**config.mk**
```make
export PLATFORM = asap7
export DESIGN_NAME = ddr_init_seq
export DESIGN_NICKNAME = d
export VERILOG_FILES = /design/src/rtl/ddr_init_seq.sv
export SDC_FILE = /design/constraint.sdc
export NUM_CORES = 1
export LEC_CHECK = 0
export ABC_AREA = 1
export BUFFER_PORTS_ARGS = -buffer_cell BUFx2_ASAP7_75t_R
export CAP_MARGIN = 25
export CORE_MARGIN = 1.5
export CORE_UTILIZATION = 50
export CORNER = BC
export CTS_BUF_LIST = BUFx8_ASAP7_75t_R
export DETAILED_ROUTE_END_ITERATION = 10
export PLACE_DENSITY = 0.76
export REMOVE_ABC_BUFFERS = 1
export SYNTH_ARGS = -nofsm -noshare
export SYNTH_HDL_FRONTEND = slang
export SYNTH_SLANG_ARGS = --single-unit
```
**constraint.sdc**
```tcl
# times in ps, capacitances in fF
create_clock -name clk -period 191 [get_ports clk]
set_clock_uncertainty 15 [all_clocks]
set_input_delay 19.1 -clock clk [delete_from_list [all_inputs] [get_ports clk]]
set_output_delay 19.1 -clock clk [all_outputs]
set_load 1 [all_outputs]
```
**src/rtl/ddr_init_seq.sv**
```systemverilog
// ddr_init_seq
//   DDR SDRAM power-up initialisation sequencer for the 133 MHz memory domain.
//   After reset is released it holds CKE low for INIT_WAIT cycles, then walks the
//   JEDEC power-up command list (PRECHARGE ALL, EMR, MR with DLL reset, PRECHARGE
//   ALL, two AUTO REFRESH, MR) and raises initDone once the DLL has settled.
//
//   Optional feature macro: DDR_AUTO_REFRESH_EN
//     defined   -> periodic refresh requests with a refReq/refAck/refBusy handshake
//     undefined -> refReq = refBusy = 0, refAck ignored, NOP forever after DONE
//
// Ports
//   clk       in   memory clock, rising edge
//   rstN      in   synchronous active-low reset
//   cke       out  SDRAM clock enable
//   csN, rasN, casN, weN  out  SDRAM command
//   ba        out  [1:0]  bank address
//   addr      out  [12:0] SDRAM address
//   initDone  out  power-up sequence complete (sticky until reset)
//   refReq    out  refresh due
//   refAck    in   controller hands the command bus over for refresh
//   refBusy   out  this block owns the command bus for refresh
//
// state    | meaning
// ---------+-----------------------------------------------------------
// WAIT_CKE | CKE low, DESELECT, counting INIT_WAIT
// CKE_NOP  | CKE just raised, one NOP
// PRE1     | first PRECHARGE ALL issued, waiting T_RP
// EMR      | LOAD MODE (extended) issued, waiting T_MRD
// MR_RST   | LOAD MODE with DLL reset issued, waiting T_MRD
// PRE2     | second PRECHARGE ALL issued, waiting T_RP
// REF1     | first AUTO REFRESH issued, waiting T_RFC
// REF2     | second AUTO REFRESH issued, waiting T_RFC
// DLL_WT   | final LOAD MODE issued, waiting DLL_WAIT
// DONE     | initialised, bus idle (NOP)
// RF_PRE   | refresh: PRECHARGE ALL issued, waiting T_RP
// RF_REF   | refresh: AUTO REFRESH issued, waiting T_RFC

module ddr_init_seq #(
  parameter int unsigned INIT_WAIT    = 26600,
  parameter int unsigned T_RP         = 3,
  parameter int unsigned T_MRD        = 2,
  parameter int unsigned T_RFC        = 10,
  parameter int unsigned DLL_WAIT     = 200,
  parameter logic [12:0] MODE_REG     = 13'h021,
  parameter logic [12:0] EXT_MODE     = 13'h000,
  parameter int unsigned REF_INTERVAL = 1040
) (
  input  logic        clk,
  input  logic        rstN,
  output logic        cke,
  output logic        csN,
  output logic        rasN,
  output logic        casN,
  output logic        weN,
  output logic [1:0]  ba,
  output logic [12:0] addr,
  output logic        initDone,
  output logic        refReq,
  input  logic        refAck,
  output logic        refBusy
);

  localparam logic [3:0] WAIT_CKE = 4'd0;
  localparam logic [3:0] CKE_NOP  = 4'd1;
  localparam logic [3:0] PRE1     = 4'd2;
  localparam logic [3:0] EMR      = 4'd3;
  localparam logic [3:0] MR_RST   = 4'd4;
  localparam logic [3:0] PRE2     = 4'd5;
  localparam logic [3:0] REF1     = 4'd6;
  localparam logic [3:0] REF2     = 4'd7;
  localparam logic [3:0] DLL_WT   = 4'd8;
  localparam logic [3:0] DONE     = 4'd9;
`ifdef DDR_AUTO_REFRESH_EN
  localparam logic [3:0] RF_PRE   = 4'd10;
  localparam logic [3:0] RF_REF   = 4'd11;
`endif

  // {csN, rasN, casN, weN}
  localparam logic [3:0] CMD_DESEL = 4'b1111;
  localparam logic [3:0] CMD_NOP   = 4'b0111;
  localparam logic [3:0] CMD_PRE   = 4'b0010;
  localparam logic [3:0] CMD_REF   = 4'b0001;
  localparam logic [3:0] CMD_LMR   = 4'b0000;

  localparam logic [12:0] ADDR_PRE_ALL = 13'h0400;  // A10 selects all banks
  localparam logic [12:0] ADDR_A8      = 13'h0100;  // DLL reset bit in MR

  // Counter load values: a wait of N cycles loads N-1 on the issue cycle.
  localparam logic [15:0] LD_INIT = 16'(INIT_WAIT - 1);
  localparam logic [15:0] LD_RP   = 16'(T_RP - 1);
  localparam logic [15:0] LD_MRD  = 16'(T_MRD - 1);
  localparam logic [15:0] LD_RFC  = 16'(T_RFC - 1);
  localparam logic [15:0] LD_DLL  = 16'(DLL_WAIT - 1);

  logic [3:0]  state;
  logic [15:0] cnt;
  logic        started;  // first cycle out of reset loads the CKE-low wait
  logic [3:0]  cmdQ;

  assign {csN, rasN, casN, weN} = cmdQ;

`ifdef DDR_AUTO_REFRESH_EN
  localparam logic [15:0] LD_REFI = 16'(REF_INTERVAL - 1);

  logic [15:0] refCnt;
  logic        refPend;
  logic        refExpire;
  logic        ackTake;
  logic        busyEnd;

  always_comb begin
    refExpire = initDone && (refCnt == '0);
    ackTake   = refReq && !refBusy && refAck;
    busyEnd   = (state == RF_REF) && (cnt == '0);
  end
`else
  logic unusedRefAck;
  assign unusedRefAck = refAck & (REF_INTERVAL != 0);
  assign refReq  = 1'b0;
  assign refBusy = 1'b0;
`endif

  always_ff @(posedge clk) begin
    if (!rstN) begin
      state    <= WAIT_CKE;
      cnt      <= '0;
      started  <= 1'b0;
      cke      <= 1'b0;
      cmdQ     <= CMD_DESEL;
      ba       <= 2'b00;
      addr     <= '0;
      initDone <= 1'b0;
`ifdef DDR_AUTO_REFRESH_EN
      refCnt   <= '0;
      refPend  <= 1'b0;
      refReq   <= 1'b0;
      refBusy  <= 1'b0;
`endif
    end else begin
      cmdQ <= CMD_NOP;
      ba   <= 2'b00;
      addr <= '0;
      if (cnt != '0) cnt <= cnt - 16'd1;

      case (state)
        WAIT_CKE: begin
          cmdQ <= CMD_DESEL;
          if (!started) begin
            started <= 1'b1;
            cnt     <= LD_INIT;
          end else if (cnt == '0) begin
            cke   <= 1'b1;
            cmdQ  <= CMD_NOP;
            state <= CKE_NOP;
          end
        end
        CKE_NOP: begin
          cmdQ  <= CMD_PRE;
          addr  <= ADDR_PRE_ALL;
          cnt   <= LD_RP;
          state <= PRE1;
        end
        PRE1: if (cnt == '0) begin
          cmdQ  <= CMD_LMR;
          ba    <= 2'b01;
          addr  <= EXT_MODE;
          cnt   <= LD_MRD;
          state <= EMR;
        end
        EMR: if (cnt == '0) begin
          cmdQ  <= CMD_LMR;
          addr  <= MODE_REG | ADDR_A8;
          cnt   <= LD_MRD;
          state <= MR_RST;
        end
        MR_RST: if (cnt == '0) begin
          cmdQ  <= CMD_PRE;
          addr  <= ADDR_PRE_ALL;
          cnt   <= LD_RP;
          state <= PRE2;
        end
        PRE2: if (cnt == '0) begin
          cmdQ  <= CMD_REF;
          cnt   <= LD_RFC;
          state <= REF1;
        end
        REF1: if (cnt == '0) begin
          cmdQ  <= CMD_REF;
          cnt   <= LD_RFC;
          state <= REF2;
        end
        REF2: if (cnt == '0) begin
          cmdQ  <= CMD_LMR;
          addr  <= MODE_REG & ~ADDR_A8;
          cnt   <= LD_DLL;
          state <= DLL_WT;
        end
        DLL_WT: if (cnt == '0) begin
          initDone <= 1'b1;
          state    <= DONE;
`ifdef DDR_AUTO_REFRESH_EN
          refCnt   <= LD_REFI;
`endif
        end
`ifdef DDR_AUTO_REFRESH_EN
        DONE: if (ackTake) begin
          refBusy <= 1'b1;
          cmdQ    <= CMD_PRE;
          addr    <= ADDR_PRE_ALL;
          cnt     <= LD_RP;
          state   <= RF_PRE;
        end
        RF_PRE: if (cnt == '0) begin
          cmdQ  <= CMD_REF;
          cnt   <= LD_RFC;
          state <= RF_REF;
        end
        RF_REF: if (cnt == '0) begin
          refBusy <= 1'b0;
          state   <= DONE;
        end
`else
        DONE: ;
`endif
        default: state <= WAIT_CKE;
      endcase

`ifdef DDR_AUTO_REFRESH_EN
      // Interval timer free-runs once initialised, independent of the handshake.
      if (initDone) refCnt <= (refCnt == '0) ? LD_REFI : refCnt - 16'd1;

      // One pending slot absorbs an expiry while a request is outstanding or a
      // refresh is in progress; it is replayed as refBusy drops.
      if (busyEnd) begin
        refReq  <= refPend | refExpire;
        refPend <= refPend & refExpire;
      end else if (refReq || refBusy) begin
        if (ackTake) refReq <= 1'b0;
        if (refExpire) refPend <= 1'b1;
      end else if (refExpire) begin
        refReq <= 1'b1;
      end
`endif
    end
  end

endmodule

```
== After elaboration in Yosys (flattened, before gate mapping) ==
Cells that the tools add are included.
Word-level totals
  flip-flop bits (word level): 42
  logic and storage cells: 66
  output and inout port bits: 23
  input bits: 3
Operators by class
  $add $sub $neg: 1
  bitwise logic cells: 1
  equality and inequality tests: 18
  reductions and logical operators: 10
  muxes and demuxes: 28
Operators with widths (count)
  $mux W16: 6
  $pmux W16 S6: 1
  $mux W4: 11
  $pmux W11 S4: 1
  $pmux W4 S10: 1
  $pmux W4 S5: 1
  $ne A2 B2 Y1 const B: 9
  $eq A4 B3 Y1 const B: 4
  $logic_not A16 Y1: 1
  $reduce_bool A16 Y1: 1
  $sub A16 B1 Y16 const B: 1
  $mux W11: 1
  $reduce_and A10 Y1: 1
  $mux W3: 3
  $mux W9: 1
  $eq A4 B2 Y1 const B: 2
  $eq A4 B4 Y1 const B: 2
  $mux W6: 1
  $eq A4 B1 Y1 const B: 1
  $logic_not A4 Y1: 1
  $reduce_and A2 Y1: 2
  $reduce_or A2 Y1: 2
  $reduce_and A3 Y1: 1
  $reduce_or A3 Y1: 1
  other kinds (2): 2

== Longest topological paths before layout ==
Gate-level depths: netlist of the first run.
  word-level depth: 4
  mapped depth: 10
  depth with buffers taken out: 10

== Least setup slack after synthesis of the first run ==
OpenSTA, ideal clock, no wires.
  path kind: register to register
  start: reg state[1]
  end: reg cnt[9]
  required time: 164.2 ps
  setup time: 11.8 ps
  arrival time: 187.6 ps
  path slack: -23.4 ps
  stages on the path, launching flop included: 9
  cell sequence: DFFHQNx1 NAND2x2 INVx2 NAND2x2 INVx4 OAI22x1 NAND2x2 OAI21x1 NOR2x2
Between the ends
  longest elaborated chain between the ends: 3
  elaborated cells between the ends (all ways): 11
RTL lines
  start: declaration: line 95  | logic [3:0] state;
  start signal: assignment: line 125  | state <= WAIT_CKE;
  start signal: assignment: line 154  | state <= CKE_NOP;
  start signal: assignment: line 161  | state <= PRE1;
  $eq A4 B2 Y1 / $eq A4 B3 Y1 (equally long branches): line 145  | case (state)
  $reduce_or A2 Y1 (no source line)
  $pmux W16 S6 (*): line 145
  end signal: assignment: line 143  | if (cnt != '0) cnt <= cnt - 16'd1;
  end: declaration: line 96  | logic [15:0] cnt;
Mark *: on every way between the ends. The rest lies on a longest branch, timed or not.
A chain may end at the register's enable or synchronous reset.

== Final worst setup path of the first run ==
  start: reg cnt[7]
  end: reg cnt[10]
Between the ends
  longest elaborated chain between the ends: 4
  elaborated cells between the ends (all ways): 10
RTL lines (line)
  $sub A16 B1 Y16 / $reduce_bool A16 Y1 (equally long branches): 143
  $mux W16: 143
  $mux W16, on equally long branches
  $pmux W16 S6 (*): 145
Marked as above.

==> results of run 1 <==
[synthesized netlist by cell type (6+ instances only)]
cell      count  share of area (%)
AO21x1       10                2.9
AOI21x1      15                5.8
DFFHQNx1     31                 30
OAI21x1      22                8.5
NAND3x1       6                3.2
NOR2x1       24                7.0
INVx1        35                5.1
AND3x1        7                2.0
BUFx2        15                3.6
NOR2x2        7                3.4
NAND2x2      10                4.8
OA21x2        9                3.1
AND2x2       10                2.9
NAND2x1      23                6.7
[power by group through the flow]
stage          clock, uW  sequential [uW]  combinational [uW]
4_1_cts              201              336                 552
3_5_place_dp           0              343                 528
6_report             200              335                 578
3_3_place_gp           0              342                 522
2_1_floorplan          0              346                 358
5_1_grt              209              337                 602
[area by class of cell]
cell class / count / area share [%]
clock buffer: 5 / 2.16
tie: 12 / 1.29
clock inverter: 1 / 0.108
sequential: 31 / 22.3
tap: 56 / 4.02
inverter: 38 / 4.38
multi-input combinational: 164 / 44.9
timing repair buffer: 93 / 20.8
[cell families after synthesis]
group                     Yosys count  synth area share [%]
and+or+nand+nor                    97                  33.7
AOI/OAI and AO/OA                  61                  22.8
buffers and inverters              55                  10.2
DFF                                31                  30.0
xor gates and xnor gates            6                  3.20
other                               1                 0.145
[worst max-delay path: stages, from the launching register on]
cell and delay, ps:
DFFHQNx1 39, NAND2x1 19, NOR2x2 14, NAND2x2 16, BUFx6f 16, OAI22x1 18, NAND2x2 14, OAI21x1 25
AOI21x1 16
[through the flow]
stage               std cells  utilization [%]  total power, uW  hold slack (ps)
floorplan                 245                -              704            -1.31
global placement          378             64.6              865             26.8
detailed placement        378             64.6              871             26.8
CTS                       392             68.1             1090            0.641
global route              400             69.5             1150             2.71
finish                    400             69.5             1110             2.95
[per-layer routing]
metal | share of wire, % | vias to the layer above | GRT usage [%]
M7 | 0 | - | 0
M5 | 2.4 | 0 | 1.81
M3 | 54 | 90 | 14.9
M2 | 37 | 1175 | 13.4
M6 | 0 | 0 | 0
M4 | 6.1 | 25 | 1.96
M1 | - | 965 | -
[path summary, 6_finish.rpt]
kind / to / slack [ps] / start / cells past startpoint
worst max-delay path: cnt[10] / -17 / cnt[7] / 8
worst min-delay path: cmdQ[3] / 3 / rstN / 3
worst max register to register: cnt[10] / -17 / cnt[7] / 8
worst min register to register: cke / 32 / cke / 2
[flip-flops by register name, summed over array words and instances, names as in the netlist]
name	cells
cke	1
cnt	16
started	1
state	4
addr	3
cmdQ	4
ba	1
initDone	1
[repair_timing]
item                       4_1_cts  5_1_grt
pin swaps                       16        4
setup endpoints to repair       24       25
hold buffers                     1        0
setup buffers                    7        8
resized for setup                6        4
hold endpoints to repair         4        0
==> results_dict.tcl, run 1 <==
set metrics [dict create \
    ant_nets 0 \
    io_buffers 12 \
    synth_area_um2 30.1 \
    clockBufferDepth 2 \
    fin_nets 348 \
    cts_tree "built" \
    slew_violations 0 \
    ios 26 \
    status "finished with violations" \
    die_w_um 10.8 \
    arrival_ps 216 \
    startpoint_type "register" \
    multi_input_area_um2 18.2 \
    start_util_pct 51.6 \
    max_slew.worst_pin.slew_ps 61.5 \
    fmax_mhz 4810 \
    m2_length_um 221 \
    p_comb_share_pct 51.9 \
    dpl_cell_area_um2 37.7 \
    wl_per_cell_um 1.49 \
    p_clk_share_pct 18.0 \
    h-tree-depth 2 \
    numClockSinks 31 \
    p_sw_uw 395 \
    track_usage_pct 6.68 \
    fillers 283 \
    wl_m4_um 36 \
    dieArea_um2 116 \
    cts_root_buffer "BUFx8" \
    yosys_warnings 1 \
    drt_iter0_drc 20 \
    crit_required_ps 199 \
    final_area_um2 40.6 \
    p_seq_share_pct 30.1 \
    drcViolationCount 0 \
    violations "negative setup slack" \
    fin_crit_sh_pct 109 \
    overflow 0 \
    hp-class "input port to register" \
    p_leak_uw 0.0305 \
    wl_um 595 \
    drive_gt1_share_pct 44.5 \
    maxCapViolCount 0 \
    ir_drop_mv 6.06 \
    hold_viol_final 0 \
    cp_max_fo 6 \
    fp.dieH_um 10.8 \
    clkSlewWorstSetupHoldPaths_ps 10 \
    num_vias 2255 \
    post-place-ws_ps -17.4 \
    routed_via_density 5.64 \
    regArea_um2 9.07 \
    syn_to_final_growth_pct 34.8 \
    p_int_uw 718 \
    grt_max_degree 11 \
    rsz0062_at_grt "true" \
    syn-instance-count 251 \
    powerDensity_nw_per_um2 27400 \
    finalCriticalPeriod_ps 208 \
    postSynth.asyncResetShare_pct 0 \
    synth.avg_cell_area_um2 0.120 \
    crit_path_end_kind "register" \
    rows 28 \
    worst_slack_ps -16.9 \
    setup_viol 21 \
    n_antenna_cell 0 \
    clk_latency_ps 35 \
    coreArea_um2 58.4 \
    final_cell_mix "BUFx3, INVx1, DFFHQNx1" \
    grt_pass1_vias 2181 \
    drtPass1Iterations 3 \
    layout_commonest_cell "BUFx3" \
    path_class "register to register" \
    cts_buffers 5 \
    relSlewSlack_pct 80.8 \
    seq_area_frac_synth_pct 30.0 \
    dominantRegCellSynth "DFFHQNx1" \
    hpwl_um 467 \
    synth_cell_types 30 \
    gp_congestion 0.515 \
    ys_ff_latch 31 \
    setup_tns_ps -210 \
    grt_pass1_wl_um 958 \
    netSwitchingFraction_pct 35.5 \
    m3_length_um 322 \
]
(Power assumes the default switching activity.)
==> inputs of run 2 (changes only) <==
--- a/config.mk
+++ b/config.mk
@@ -14,7 +14,6 @@
 export CTS_BUF_LIST = BUFx8_ASAP7_75t_R
 export DETAILED_ROUTE_END_ITERATION = 10
 export PLACE_DENSITY = 0.76
-export REMOVE_ABC_BUFFERS = 1
 export SYNTH_ARGS = -nofsm -noshare
 export SYNTH_HDL_FRONTEND = slang
 export SYNTH_SLANG_ARGS = --single-unit
==> run 2 against run 1 <==
The run still ends with negative setup slack unresolved. Clock power increased by 7%. Cell count increased by 2.5%. Die area unchanged. Fmax increased by 2.0%. Critical path depth decreased by 1. Sequential share of layout area decreased by 0.79 points. Via count increased by 6.5%. Count of clock-buffer cells in the layout unchanged. Sequential power about the same. Core utilization increased by 2.8 points. Final area increased by 4.0%. Highest routed layer unchanged.
==> results_dict.tcl, run 2 (same netlist as run 1, synthesis figures left out) <==
set metrics [dict create \
    r2r_slack_ps -13 \
    die_w_um 10.8 \
    worst_slack_ps -12.8 \
    cp_top_family "simple AND/OR/NAND/NOR gates" \
    slew_violations 0 \
    path_cells "NAND2x2, NOR2x2, NAND2x2, OAI22x1, NAND2x2, OAI21x1, AOI21x1" \
    max_slew.worst_pin.slew_ps 62.0 \
    p_comb_share_pct 51.9 \
    fmax_mhz 4910 \
    routed_via_density 5.86 \
    start_util_pct 51.6 \
    io_buffers 12 \
    dpl_cell_area_um2 38.2 \
    finalCriticalPeriod_ps 204 \
    reg2reg_to "cnt[10]" \
    regMostFlops "cnt" \
    track_usage_pct 6.92 \
    hpwl_um 472 \
    overflow 0 \
    holdPathStages 3 \
    largest_reg_flops 16 \
    crit_path_end_kind "register" \
    h-tree-depth 2 \
    cp.depth 7 \
    hold_viol_final 0 \
    layout_commonest_cell "BUFx3" \
    wl_per_cell_um 1.57 \
    drt_iter0_drc 23 \
    grt_pass1_vias 2330 \
    worstReg2RegStart "cnt[0]" \
    wl_um 645 \
    violations "negative setup slack" \
    p_leak_uw 0.0330 \
    status "finished with violations" \
    grt_use_m2_pct 14.4 \
    cp_max_fo 6 \
    top_usage_layer "M3" \
    p_sw_uw 421 \
    fin_crit_sh_pct 107 \
    drtPass1Iterations 3 \
    rows 28 \
    setup_viol 22 \
    p_seq_share_pct 29.4 \
    final_area_um2 42.2 \
    grt_max_degree 11 \
    maxCapViolCount 0 \
    reg2regPathDepth 7 \
    powerDensity_nw_per_um2 27100 \
    finalCoreUtilization_pct 72.3 \
    clk_latency_ps 36 \
    path_common_cell "NAND2x2" \
    rsz0062_at_grt "true" \
    p_int_uw 721 \
    final_cell_mix "BUFx3, INVx1, DFFHQNx1" \
    hp-class "input port to register" \
    clkSlewWorstSetupHoldPaths_ps 11 \
    multi_input_area_um2 18.7 \
    path_class "register to register" \
    dieArea_um2 116 \
    netSwitchingFraction_pct 36.9 \
    m3_usage_pct 15.5 \
    numClockSinks 31 \
    cpPeakStageDelay_ps 43 \
    fillers 283 \
    regArea_um2 9.10 \
    hold_end "cmdQ[3]" \
    critPathBufInv 0 \
    m4_usage_pct 1.85 \
    arrival_ps 211 \
    relSlewSlack_pct 80.6 \
    cp_slowest_cell "DFFHQNx1" \
    coreArea_um2 58.4 \
    fp.dieH_um 10.8 \
    gp_congestion 0.522 \
    cts_buffers 5 \
    drcViolationCount 0 \
    clockBufferDepth 2 \
    drive_gt1_share_pct 49.4 \
    startpoint_type "register" \
    reg_top3 "cnt: 16 flops, cmdQ: 4 flops, state: 4 flops" \
    p_clk_share_pct 18.7 \
    crit_required_ps 199 \
    ir_drop_mv 5.94 \
    cts_tree "built" \
    ant_nets 0 \
    ios 26 \
    cts_root_buffer "BUFx8" \
    grt_pass1_wl_um 1020 \
    n_antenna_cell 0 \
    num_vias 2401 \
    syn_to_final_growth_pct 40.2 \
    fin_nets 356 \
    hp-start "rstN" \
]
[run 2: power by group through the flow]
stage	registers [uW]	logic (uW)	clock network, uW
floorplan	348	372	0
global placement	344	521	0
detailed placement	345	527	0
CTS	337	567	214
global route	336	615	224
finish	335	593	214
[run 2: worst max path at each step]
stage / start / end / slack, ps
after floorplan: cnt[1] / cnt[10] / -20
after global placement: cnt[6] / cnt[1] / -18
after detailed placement: cnt[1] / cnt[9] / -19
after CTS: cnt[1] / cnt[10] / -12
after global routing: state[1] / cnt[10] / -17
final: cnt[0] / cnt[10] / -13
[run 2: through the flow]
step                setup WS, ps  hold WS [ps]  total power, uW  TNS [ps]  cells
floorplan                  -20.1          21.5              720      -256    262
global placement           -17.8          27.0              865      -269    380
detailed placement         -19.1          26.3              872      -326    380
CTS                        -11.8         0.386             1120      -140    402
global route               -16.9          2.50             1170      -270    410
finish                     -12.8          2.03             1140      -155    410
[run 2: area by class of cell]
class                   instances  share of cell area, %
well taps                      56                   3.87
clock buffers                   5                   2.07
flip-flops and latches         31                   21.6
multi-input cells             164                   44.3
tie cells                      12                   1.24
repair buffers                101                   22.3
inverters                      38                   4.32
clock inverters                 3                  0.345
[run 2: worst reg2reg max path, delay by kind of cell, from the launching register on]
family          cells  stage delay, ps
flops               1              43
simple gates        4              67
compound gates      3              66
[run 2: metal layers]
layer,wire [um],part of all wire (%),vias to the layer above
M1,-,-,983
M2,230,36,1273
M3,351,54,123
M4,51,7.9,22
M5,12,1.9,0
M6,0,0,0
M7,0,0,-
[run 2: repair_timing]
action / in CTS / in global routing
pin swaps: 29 / 15
hold endpoints to repair: 4 / 0
endpoints found under the setup margin: 24 / 26
setup buffers: 13 / 9
gates resized for setup: 12 / 6
hold buffers: 1 / 0
==> inputs of run 3 (changes only) <==
--- a/config.mk
+++ b/config.mk
@@ -6,14 +6,14 @@
 export NUM_CORES = 1
 export LEC_CHECK = 0
 export ABC_AREA = 1
-export BUFFER_PORTS_ARGS = -buffer_cell BUFx2_ASAP7_75t_R
 export CAP_MARGIN = 25
 export CORE_MARGIN = 1.5
 export CORE_UTILIZATION = 50
 export CORNER = BC
 export CTS_BUF_LIST = BUFx8_ASAP7_75t_R
 export DETAILED_ROUTE_END_ITERATION = 10
-export PLACE_DENSITY = 0.76
+export DONT_BUFFER_PORTS = 1
+export PLACE_DENSITY = 0.72
 export SYNTH_ARGS = -nofsm -noshare
 export SYNTH_HDL_FRONTEND = slang
 export SYNTH_SLANG_ARGS = --single-unit
==> run 3 against run 2 <==
The run ends with negative hold slack, negative setup slack unresolved. Count of clock-buffer cells in the layout rose by 1. Wire length down 10%. Total power shrank 0.44%. Critical path depth rose by 2. Die area stayed put. Via count decreased by 3.7%. First-iteration DRC count is 48% lower. Cell count is 3.7% lower. Final area shrank 3.9%. Hold slack worse by 39 ps. Sequential power is essentially flat. Sequential cell count stayed put. Largest cell class unchanged. Highest routed layer unchanged.
==> results_dict.tcl, run 3 (same netlist as run 1, synthesis figures left out) <==
set metrics [dict create \
    numClockSinks 31 \
    cp_slowest_cell "DFFHQNx1" \
    gp_congestion 0.536 \
    path_class "register to register" \
    hpwl_um 467 \
    m4_usage_pct 1.71 \
    reg_top3 "cnt: 16 flops, cmdQ: 4 flops, state: 4 flops" \
    cts_root_buffer "BUFx8" \
    setup_viol 25 \
    dieArea_um2 116 \
    num_vias 2312 \
    m2_length_um 221 \
    status "finished with violations" \
    finalCoreUtilization_pct 69.5 \
    power_uw 1140 \
    path_cells "NAND2x2, NOR2x2, NAND2x2, BUFx6f, OAI21x1, BUFx3, AND2x4, NAND3x1, AOI21x1" \
    regMostFlops "cnt" \
    clkSlewWorstSetupHoldPaths_ps 11 \
    rows 28 \
    fp.dieH_um 10.8 \
    hold_buffers 10 \
    post-place-ws_ps -18.0 \
    cpPeakStageDelay_ps 44 \
    cts_buffers 5 \
    finalCriticalPeriod_ps 206 \
    start_util_pct 51.6 \
    drtPass1Iterations 2 \
    overflow 0 \
    grt_max_degree 11 \
    grt_pass1_wl_um 967 \
    relSlewSlack_pct 81.7 \
    m3_usage_pct 14.4 \
    ir_drop_mv 6.50 \
    track_usage_pct 6.66 \
    routed_via_density 5.85 \
    fin_nets 341 \
    holdPathStages 1 \
    clk_latency_ps 36 \
    coreArea_um2 58.4 \
    worst_slack_ps -15.3 \
    reg2reg_to "state[0]" \
    drt_iter0_drc 12 \
    worstReg2RegStart "cnt[0]" \
    violations "negative hold slack, negative setup slack" \
    maxCapViolCount 0 \
    io_buffers 0 \
    hold_viol_final 15 \
    r2r_slack_ps -15 \
    wl_um 580 \
    crit_required_ps 207 \
    n_antenna_cell 0 \
    syn_to_final_growth_pct 34.7 \
    fin_crit_sh_pct 108 \
    grt_use_m2_pct 14.1 \
    final_cell_mix "BUFx3, INVx1, DFFHQNx1" \
    wl_m4_um 34 \
    path_common_cell "NAND2x2" \
    crit_path_end_kind "register" \
    cp_max_fo 7 \
    slew_violations 0 \
    drcViolationCount 0 \
    fmax_mhz 4850 \
    startpoint_type "register" \
    wl_per_cell_um 1.47 \
    m3_length_um 309 \
    whs_ps -37.4 \
    drive_gt1_share_pct 45.7 \
    h-tree-depth 2 \
    top_usage_layer "M3" \
    arrival_ps 222 \
    reg2regPathDepth 9 \
    p_leak_uw 0.0303 \
    hp-class "input port to register" \
    ant_nets 0 \
    layout_commonest_cell "BUFx3" \
    hp-start "rstN" \
    clockBufferDepth 2 \
    hold_end "cmdQ[3]" \
    max_slew.worst_pin.slew_ps 58.6 \
    powerDensity_nw_per_um2 28000 \
    cts_tree "built" \
    largest_reg_flops 16 \
    ios 26 \
    grt_pass1_vias 2201 \
    die_w_um 10.8 \
    rsz0062_at_grt "true" \
]
-- run 3: cell count changes in the layout (fill, tap and decap cells not counted), sizes merged --
cell  previous run  this run
BUF            106        92
INV             41        40
-- run 3: power breakdown --
group	leakage [uW]	switching (uW)	total (uW)	internal (uW)
clock network	0.000995	95.3	241	146
registers	0.00498	30.1	337	307
logic	0.0244	283	559	276
total	0.0303	409	1140	728
-- run 3: cell type report --
class                           instances  area (um2)
Multi-Input combinational cell        164        18.4
Fill cell                             307        17.8
Sequential cell                        31        9.08
Timing Repair Buffer                   86        7.93
Inverter                               38        1.78
Tap cell                               56        1.63
Clock buffer                            6        1.05
Tie cell                               12       0.525
Clock inverter                          2       0.131
-- run 3: repair_timing --
item / 4_1_cts / 5_1_grt
endpoints found under the hold margin: 26 / 15
resized for setup: 4 / 5
endpoints found under the setup margin: 24 / 26
pin swaps: 24 / 17
setup buffers: 10 / 7
-- run 3: worst max-delay path: cells and delay by family, from the launching register on --
kind	cells	cell delay, ps
buffers and inverters	2	35
AND/OR/NAND/NOR	5	81
flip-flops	1	44
AO/OA/AOI/OAI	2	23
-- run 3: routing by layer --
layer  share of wire, %  vias up
M5                  2.6        0
M1                    -      953
M3                   53       96
M7                    0        -
M6                    0        0
M2                   38     1235
M4                  5.9       28
-- run 3: through the flow --
step | instances | setup TNS (ps) | instance area [um2] | hold slack, ps
6_report | 395 | -238 | 40.5 | -37.4
5_1_grt | 395 | -383 | 40.5 | -37.6
4_1_cts | 389 | -237 | 39.8 | -37.2
3_5_place_dp | 361 | -321 | 36.7 | 1.12
3_3_place_gp | 361 | -259 | 36.7 | 1.24
2_1_floorplan | 262 | -256 | 30.9 | 21.5
-- run 3: worst max-delay path by stage --
stage | start | endpoint | slack [ps] | depth (start not counted)
2_1_floorplan | cnt[1] | cnt[10] | -20 | 9
3_3_place_gp | cnt[0] | state[0] | -16 | 8
3_5_place_dp | cnt[0] | state[1] | -18 | 8
4_1_cts | cnt[1] | cnt[10] | -17 | 7
5_1_grt | cnt[0] | cnt[10] | -22 | 9
6_report | cnt[0] | state[0] | -15 | 9
